File: config.mk
export PLATFORM = asap7
export DESIGN_NAME = counter
export DESIGN_NICKNAME = d
export VERILOG_FILES = /design/src/rtl/counter.sv
export SDC_FILE = /design/constraint.sdc
export NUM_CORES = 1
export LEC_CHECK = 0
export CORE_AREA = 2.5 2.5 6.6 6.8
export CORNER = TC
export DETAILED_ROUTE_END_ITERATION = 10
export DIE_AREA = 0 0 9.1 9.3
export DONT_BUFFER_PORTS = 1
export PLACE_DENSITY = 0.42
export SYNTH_ARGS = -nofsm -noshare
export SYNTH_HDL_FRONTEND = slang
export SYNTH_SLANG_ARGS = --single-unit
File: constraint.sdc
# times in ps, capacitances in fF
create_clock -name CLK -period 500 [get_ports CLK]
set_clock_uncertainty 5 [all_clocks]
set_input_delay 25 -clock CLK [delete_from_list [all_inputs] [get_ports CLK]]
set_output_delay 25 -clock CLK [all_outputs]
set_load 0.5 [all_outputs]
File: src/rtl/counter.sv
// Loadable up-counter with count enable and a registered wrap indicator.
// Build with COUNTER_STICKY_OVF_EN defined to make overflow_detect a sticky flag.
module counter #(
  parameter int              WIDTH       = 4,
  parameter logic [WIDTH-1:0] RESET_VALUE = '0
) (
  input  logic             EN,
  input  logic             RST,
  input  logic             CLK,
  input  logic             LOAD,
  input  logic [WIDTH-1:0] load_in,
  output logic [WIDTH-1:0] c_out,
  output logic             overflow_detect
);

`ifdef COUNTER_STICKY_OVF_EN
  localparam bit STICKY = 1'b1;
`else
  localparam bit STICKY = 1'b0;
`endif

  // Wrap happens on the edge that increments an all-ones count back to zero.
  logic wrap;
  assign wrap = &c_out;

  always_ff @(posedge CLK) begin
    if (!RST) begin
      c_out           <= RESET_VALUE;
      overflow_detect <= 1'b0;
    end else if (LOAD) begin
      c_out           <= load_in;
      overflow_detect <= 1'b0;
    end else if (EN) begin
      c_out           <= c_out + 1'b1;
      overflow_detect <= wrap | (STICKY & overflow_detect);
    end else begin
      overflow_detect <= STICKY & overflow_detect;
    end
  end

endmodule

==> results.py, run 1 <==
metrics = {
    "run_status": {
        "status": "complete, no violations",
    },
    "sta": {
        "post-route-period-util": 0.370,
        "finalCriticalPeriod_ps": 185,
        "relSlewSlack": 0.801,
        "tns_ps": 0,
        "hold_viol_final": 0,
        "setup_viol": 0,
        "rsz0062_at_grt": "false",
        "max_freq_ghz": 5.41,
        "drv_slew": 0,
        "worst_slew_pin_slew_ps": 63.7,
    },
    "final_layout": {
        "layout_common_cells": "5 x INVx2, 5 x AND2x2, 5 x DFFHQNx1, 5 x BUFx2",
        "diodes": 0,
        "area_growth_pct": 28.9,
        "nNetsFinal": 48,
        "fin_cells": 69,
        "drive_gt1_frac": 0.590,
        "finish.instance_area_um2": 5.53,
    },
    "placed_design": {
        "dp_hpwl_um": 92,
        "portBuffers": 0,
        "place_inst": 64,
        "routabilityCongestion": 0.475,
        "placed_area_um2": 5.16,
    },
    "route": {
        "ant_nets": 0,
        "dr_wl_m3_um": 47,
        "routed-via-count": 320,
        "drc_errors": 0,
        "vias_per_cell": 4.64,
        "wl_um": 111,
        "wl_per_cell_um": 1.61,
        "drt-initial-drc-count": 13,
        "firstDrtPassIters": 2,
        "dr_wl_m4_um": 19,
        "wl_m2_um": 33,
    },
    "power": {
        "p_leak_nw": 3.88,
        "pwr-share-clk": 0.419,
        "vdd.ir_drop.worst_uv": 987,
        "power.density_nw_per_um2": 5610,
        "p_sw_uw": 7.72,
        "power.share.combinational": 0.137,
        "power_uw": 31.0,
        "intPower_uw": 23.3,
        "p_sw_frac": 0.249,
        "pwr-share-seq": 0.445,
    },
    "die": {
        "dieArea_um2": 84.6,
        "boundaryPins": 13,
        "start_util": 0.261,
        "die-width_um": 9.10,
        "core_um2": 16.4,
        "fp.dieH_um": 9.30,
        "rows": 15,
    },
    "synth": {
        "syn_inst": 34,
        "synth_compound_area_frac": 0.190,
        "netlist_area_um2": 4.29,
        "synth.distinct_cells": 20,
        "synth_comb_area_leader": "simple AND/OR/NAND/NOR gates",
        "yosys_warnings": 1,
        "syn_area_per_cell_um2": 0.126,
        "synth-xor-area-share": 0.0374,
        "synth_fa_ha_area_frac": 0,
        "yosysSeqAreaShare": 0.340,
        "synth-seq-cells": 5,
        "synth-simple-area-share": 0.337,
        "syn_nets": 42,
    },
    "clock_network": {
        "htree_levels": 1,
        "clk_latency_ps": 36,
        "cts_buffer_depth": 2,
        "numCtsBuffers": 3,
        "clockRootBuffer": "BUFx2",
        "clk_pin_slew_ps": 13,
        "cts_tree": "built",
        "cts_setup_buffers": 0,
        "cts_resized": 0,
        "cts.sinks": 5,
    },
    "critical_path": {
        "worstPathCellList": "NOR2x1 -> AND5x1 -> AO221x2",
        "end_kind": "flop",
        "slowest_delay_ps": 75,
        "cp.arrival_ps": 204,
        "cp_data_required_time_ps": 519,
        "critPathKind": "reg -> reg",
        "cp_slowest_cell": "DFFHQNx1",
        "cp-start-kind": "flop",
        "critPathMaxFanout": 6,
    },
    "worst_hold_path": {
        "hold_class": "in -> reg",
    },
    "flow_run": {
        "cap_violations": 0,
    },
    "grt": {
        "grt_first_pass_wirelength_um": 172,
        "grt_max_degree": 8,
        "grt_pass1_vias": 333,
        "grtUsageTotal": 0.0179,
        "gr-total-overflow": 0,
    },
}
worst max-delay path, delay by kind of cell (launching register included):
| family | cells | cell delay [ps] |
|---|---|---|
| AO/OA/AOI/OAI | 1 | 23 |
| AND/OR/NAND/NOR | 2 | 70 |
| flip-flops | 1 | 75 |
power by group through the flow:
stage | Clock, mW | Sequential, mW | Combinational [mW]
2_1_floorplan | 0 | 0.0140 | 0.00367
3_3_place_gp | 0 | 0.0141 | 0.00401
3_5_place_dp | 0 | 0.0141 | 0.00408
4_1_cts | 0.0132 | 0.0138 | 0.00433
5_1_grt | 0.0139 | 0.0138 | 0.00452
6_report | 0.0130 | 0.0138 | 0.00423
routing by layer:
layer	vias up	part of all wire	GRT usage
M1	129	-	-
M2	158	0.30	0.0247
M3	22	0.42	0.0304
M4	11	0.17	0.0248
M5	0	0.090	0.0105
M6	0	0	0
M7	-	0	0
final cells by class:
class	count	area, um^2
fillers	85	10.9
multi-input cells	22	2.42
flip-flops and latches	5	1.46
well taps	30	0.875
inverters	7	0.408
clock buffers	4	0.292
repair buffers	1	0.0729
registers in the layout, summed over array words and instances (netlist names):
name and cells:
c_out 4, overflow_detect 1
worst paths after layout:
check / slack, ps / endpoint / cells past startpoint / start
min: 4 / c_out[1] / 2 / LOAD
min reg2reg: 70 / overflow_detect / 2 / c_out[2]
max reg2reg: 315 / c_out[3] / 3 / c_out[0]
max: 315 / c_out[3] / 3 / c_out[0]
Yosys cell counts:
library cell  n  area (um^2)
AND2x2        5        0.437
AND3x2        1        0.102
AND4x1        1        0.102
AND4x2        1        0.117
AND5x1        1        0.117
AO211x2       1        0.233
AO21x1        2        0.175
AO221x2       1        0.160
AO22x1        1        0.131
AO32x1        1        0.117
DFFHQNx1      5         1.46
INVx1         1       0.0437
INVx2         5        0.292
INVx3         1       0.0729
NOR2x1        2        0.175
OR2x2         1       0.0875
OR3x1         1       0.0875
OR4x1         1        0.102
OR4x2         1        0.117
XNOR2x2       1        0.160
cells by family (layout without fill, tap and decap cells):
group                     after synthesis  count (layout)
and+or+nand+nor                        15              15
buffers and inverters                   7              12
AOI/OAI and AO/OA                       6               6
DFF                                     5               5
xor gates and xnor gates                1               1
per-stage QoR:
stage | setup WS (ps) | hold WS, ps | util
finish | 315 | 3.62 | 0.337
global route | 311 | 2.07 | 0.337
CTS | 316 | 3.40 | 0.337
detailed placement | 312 | 24.3 | 0.315
global placement | 316 | 24.0 | 0.315
floorplan | 319 | 23.2 | -
repair_timing:
action,in CTS,in global routing
endpoints found under the setup margin,0,0
endpoints found under the hold margin,4,0
hold buffers,1,0
No activity file was read; power rests on OpenSTA's default activity.
==> run 2, diff against run 1 <==
--- a/config.mk
+++ b/config.mk
@@ -10,7 +10,7 @@
 export DETAILED_ROUTE_END_ITERATION = 10
 export DIE_AREA = 0 0 9.1 9.3
 export DONT_BUFFER_PORTS = 1
-export PLACE_DENSITY = 0.42
+export PLACE_DENSITY = 0.43
 export SYNTH_ARGS = -nofsm -noshare
 export SYNTH_HDL_FRONTEND = slang
 export SYNTH_SLANG_ARGS = --single-unit
==> constraint.sdc (replaced) <==
# times in ps, capacitances in fF
create_clock -name CLK -period 170 [get_ports CLK]
set_clock_uncertainty 5 [all_clocks]
set_input_delay 8.5 -clock CLK [delete_from_list [all_inputs] [get_ports CLK]]
set_output_delay 8.5 -clock CLK [all_outputs]
set_load 0.5 [all_outputs]
==> run 2 against run 1 <==
The flow now finishes with violations (hold timing, setup timing); sequential power rose to 2.9 times the previous value; non-clock buffer count up 7; critical path depth up 1; setup slack worse by 320 ps; critical path type unchanged; via count up 8.8%; maximum frequency up 5.0%; power rose to 3.1 times the previous value; flip-flop and latch count unchanged; count of clock-buffer cells in the layout unchanged; sequential share of layout area down 2.7 points; first-iteration DRC count down 38%.
==> results.py, run 2 (same netlist as run 1, synthesis figures left out) <==
metrics = {
    "sta": {
        "worst_slew_pin_slew_ps": 36.6,
        "relSlewSlack": 0.886,
        "tns_ps": -11.7,
        "post-route-period-util": 1.04,
        "hold_viol_final": 5,
        "setup_ws_ps": -6.18,
        "rsz0062_at_grt": "true",
        "whs_ps": -31.8,
        "drv_slew": 0,
        "setup_viol": 3,
        "max_freq_ghz": 5.68,
        "finalCriticalPeriod_ps": 176,
    },
    "power": {
        "p_sw_uw": 24.0,
        "intPower_uw": 73.3,
        "p_leak_nw": 5.13,
        "pwr-share-clk": 0.397,
        "p_sw_frac": 0.247,
        "vdd.ir_drop.worst_uv": 2360,
        "power_uw": 97.3,
        "power.share.combinational": 0.193,
        "pwr-share-seq": 0.410,
        "power.density_nw_per_um2": 15600,
    },
    "critical_path": {
        "cp.arrival_ps": 197,
        "critPathKind": "reg -> reg",
        "critPathMaxFanout": 4,
        "cp-start-kind": "flop",
        "end_kind": "flop",
        "cp_data_required_time_ps": 190,
    },
    "clock_network": {
        "clk_latency_ps": 36,
        "htree_levels": 1,
        "clk_pin_slew_ps": 13,
        "clockRootBuffer": "BUFx2",
        "cts_tree": "built",
        "numCtsBuffers": 3,
        "cts.sinks": 5,
        "cts_buffer_depth": 2,
    },
    "grt": {
        "grt_pass1_vias": 344,
        "grt_first_pass_wirelength_um": 165,
        "grt_max_degree": 8,
        "gr-total-overflow": 0,
        "grtUsageTotal": 0.0175,
    },
    "die": {
        "fp.dieH_um": 9.30,
        "boundaryPins": 13,
        "dieArea_um2": 84.6,
        "die-width_um": 9.10,
        "start_util": 0.261,
        "rows": 15,
        "core_um2": 16.4,
    },
    "final_layout": {
        "largest_reg_flops": 4,
        "layout_commonest_cell": "BUFx3",
        "top_register": "c_out",
        "fillers": 89,
        "area_growth_pct": 45.2,
        "top_regs": "c_out: 4 flops, overflow_detect: 1 flops",
        "layout_common_cells": "7 x BUFx3, 5 x INVx2, 5 x AND2x2",
        "nNetsFinal": 55,
        "diodes": 0,
        "drive_gt1_frac": 0.674,
    },
    "route": {
        "dr_wl_m4_um": 18,
        "drt-initial-drc-count": 8,
        "ant_nets": 0,
        "firstDrtPassIters": 3,
        "wl_per_cell_um": 1.51,
        "drc_errors": 0,
        "wl_um": 115,
        "routed-via-count": 348,
        "dr_wl_m3_um": 51,
        "vias_per_cell": 4.58,
        "top_layer_used": "M5",
        "wl_m2_um": 35,
    },
    "run_status": {
        "status": "complete, but fails checks",
        "violations": "hold timing, setup timing",
    },
    "placed_design": {
        "routabilityCongestion": 0.466,
        "portBuffers": 0,
        "dp_hpwl_um": 97.5,
    },
    "flow_run": {
        "cap_violations": 0,
    },
    "worst_hold_path": {
        "hold_class": "in -> reg",
    },
}
-- run 2: cell count changes in the layout (fill, tap and decap cells not counted), sizes merged --
cell | before | now
BUF | 5 | 12
-- run 2: layout make-up --
cell class	instances	area, um^2	area share
clock buffer	4	0.292	0.0468
tap	30	0.875	0.141
sequential	5	1.47	0.237
multi-input combinational	22	2.42	0.389
inverter	7	0.408	0.0656
timing repair buffer	8	0.758	0.122
-- run 2: critical path, stage by stage, from the launching register on --
cell and delay [ps]:
DFFHQNx2 70, BUFx6f 26, XNOR2x2 28, AO21x1 17
AND2x2 19
-- run 2: through the flow --
step                      worst slack [ps]   util  area (um^2)  hold slack [ps]  cells
after floorplan                      -7.14      -         4.30             6.72     34
after global placement               -5.01  0.348         5.70             7.56     70
after detailed placement             -6.03  0.348         5.70             7.81     70
after CTS                            -5.59  0.374         6.14            -31.8     75
after global routing                 -8.27  0.380         6.23            -33.4     76
final                                -6.18  0.380         6.23            -31.8     76
-- run 2: power by group through the flow --
stage,registers [mW],clock network [mW],logic [mW]
floorplan,0.0412,0,0.0108
global placement,0.0407,0,0.0168
detailed placement,0.0407,0,0.0171
CTS,0.0400,0.0391,0.0180
global route,0.0399,0.0410,0.0195
finish,0.0399,0.0387,0.0187
-- run 2: what timing repair did --
item	in CTS	in global routing
hold endpoints to repair	5	5
setup endpoints to repair	2	3
pin swaps	4	1
setup buffers	1	1
resized for setup	1	0
-- run 2: worst paths after layout --
path,start,slack [ps],endpoint,depth (start not counted)
max reg2reg,c_out[0],-6,c_out[0],4
max,c_out[0],-6,c_out[0],4
min,RST,-32,c_out[1],1
min reg2reg,c_out[3],84,overflow_detect,3
-- run 2: layer usage --
layer	track usage	vias up
M1	-	143
M2	0.0264	167
M3	0.0318	26
M4	0.0179	12
M5	0.0115	0
M6	0	0
M7	0	-
==> run 3, diff against run 2 <==
--- a/config.mk
+++ b/config.mk
@@ -10,6 +10,7 @@
 export DETAILED_ROUTE_END_ITERATION = 10
 export DIE_AREA = 0 0 9.1 9.3
 export DONT_BUFFER_PORTS = 1
+export GPL_TIMING_DRIVEN = 0
 export PLACE_DENSITY = 0.43
 export SYNTH_ARGS = -nofsm -noshare
 export SYNTH_HDL_FRONTEND = slang
==> run 3 against run 2 <==
The run ends with setup timing unresolved; routed wire length rose by 1.7%; critical path depth fell by 1; sequential power rose by 2%; maximum frequency rose by 0.47%; non-clock buffer count rose by 1; count of clock-buffer cells in the layout did not move; setup slack improved by 0.82 ps; register-to-register slack barely moved; final area fell by 1.2%; combinational power fell by 10%; power fell by 1.4%; via count rose by 1.7%; largest power group unchanged.
==> results.py, run 3 (same netlist as run 1, synthesis figures left out) <==
metrics = {
    "critical_path": {
        "critPathMaxFanout": 5,
        "worstPathCellList": "NOR2x1 -> AND5x1 -> AO221x2",
        "cp_data_required_time_ps": 189,
        "cp-start-kind": "flop",
        "end_kind": "flop",
        "slowest_delay_ps": 75,
        "cp_slowest_cell": "DFFHQNx2",
        "critPathBufInv": 0,
        "critPathKind": "reg -> reg",
        "cp_top_family": "flip-flops",
        "cp.arrival_ps": 195,
    },
    "die": {
        "start_util": 0.261,
        "boundaryPins": 13,
        "rows": 15,
        "die-width_um": 9.10,
        "dieArea_um2": 84.6,
        "fp.dieH_um": 9.30,
        "core_um2": 16.4,
    },
    "placed_design": {
        "dp_hpwl_um": 92.2,
        "portBuffers": 0,
        "place_ws_ps": -12.6,
        "routabilityCongestion": 0.470,
    },
    "grt": {
        "grtUsageTotal": 0.0176,
        "grt_use_m3": 0.0375,
        "grtUsagem2": 0.0230,
        "grt_pass1_vias": 355,
        "top_usage_layer": "M3",
        "grt_max_degree": 8,
        "use_m4": 0.0169,
        "grt_first_pass_wirelength_um": 171,
        "gr-total-overflow": 0,
    },
    "route": {
        "drt-initial-drc-count": 20,
        "drc_errors": 0,
        "wl_per_cell_um": 1.52,
        "vias_per_cell": 4.60,
        "routed-via-count": 354,
        "ant_nets": 0,
        "firstDrtPassIters": 2,
        "wl_um": 117,
    },
    "clock_network": {
        "cts_tree": "built",
        "clk_latency_ps": 36,
        "htree_levels": 1,
        "numCtsBuffers": 3,
        "cts_resized": 0,
        "cts_buffer_depth": 2,
        "cts.sinks": 5,
        "clk_pin_slew_ps": 13,
        "clockRootBuffer": "BUFx2",
    },
    "final_layout": {
        "nNetsFinal": 56,
        "layout_commonest_cell": "BUFx2",
        "drive_gt1_frac": 0.681,
        "layout_common_cells": "11 x BUFx2, 5 x INVx2, 5 x AND2x2",
        "diodes": 0,
        "fin_util": 0.375,
        "largest_reg_flops": 4,
        "area_growth_pct": 43.5,
        "top_regs": "c_out: 4 flops, overflow_detect: 1 flops",
        "top_register": "c_out",
    },
    "sta": {
        "rsz0062_at_grt": "true",
        "setup_viol": 2,
        "max_freq_ghz": 5.70,
        "setup_ws_ps": -5.37,
        "post-route-period-util": 1.03,
        "worst_slew_pin_slew_ps": 50.1,
        "finalCriticalPeriod_ps": 175,
        "drv_slew": 0,
        "hold_viol_final": 0,
        "relSlewSlack": 0.843,
    },
    "flow_run": {
        "cap_violations": 0,
    },
    "power": {
        "power.density_nw_per_um2": 15600,
        "vdd.ir_drop.worst_uv": 2760,
        "p_leak_nw": 4.67,
    },
    "run_status": {
        "violations": "setup timing",
        "status": "complete, but fails checks",
    },
    "worst_hold_path": {
        "hold_class": "in -> reg",
    },
}
[run 3: cell count changes in the layout (fill, tap and decap cells not counted), sizes merged]
cell,previous run,this run
BUF,12,13
[run 3: per-layer routing]
metal	routed length [um]	vias up
M1	-	145
M2	33	173
M3	60	25
M4	18	11
M5	6	0
M6	0	0
M7	0	-
[run 3: layout make-up]
class / count / area [um^2]
Timing Repair Buffer: 9 / 0.685
Fill cell: 97 / 10.2
Tap cell: 30 / 0.875
Clock buffer: 4 / 0.292
Multi-Input combinational cell: 22 / 2.42
Inverter: 7 / 0.408
Sequential cell: 5 / 1.47
[run 3: worst paths after layout]
path,start,endpoint,slack (ps),depth (start not counted)
worst max-delay path,c_out[0],c_out[3],-5,3
worst min-delay path,load_in[3],c_out[3],2,2
worst max register to register,c_out[0],c_out[3],-5,3
worst min register to register,c_out[2],overflow_detect,71,2
[run 3: through the flow]
step           setup TNS [ps]  cells  hold slack, ps  instance area, um^2  total power [mW]
3_5_place_dp            -16.8     64            7.79                 5.18            0.0535
3_3_place_gp            -13.9     64            7.59                 5.18            0.0532
4_1_cts                 -5.02     71           -31.8                 5.72            0.0933
5_1_grt                 -13.0     77            1.03                 6.15            0.0993
6_report                -8.86     77            2.50                 6.15            0.0959
2_1_floorplan           -7.14     34            6.72                 4.30            0.0520
[run 3: repair_timing]
item | CTS | global route
pin swaps | 2 | 0
endpoints found under the hold margin | 5 | 5
hold buffers | 1 | 6
setup buffers | 2 | 0
setup endpoints to repair | 1 | 2
[run 3: where the power goes]
group / total (mW) / switching (mW) / internal, mW / leakage [nW]
combinational: 0.0168 / 0.00663 / 0.0102 / 3.22
sequential: 0.0406 / 0.00310 / 0.0375 / 1.18
clock: 0.0385 / 0.0149 / 0.0235 / 0.273
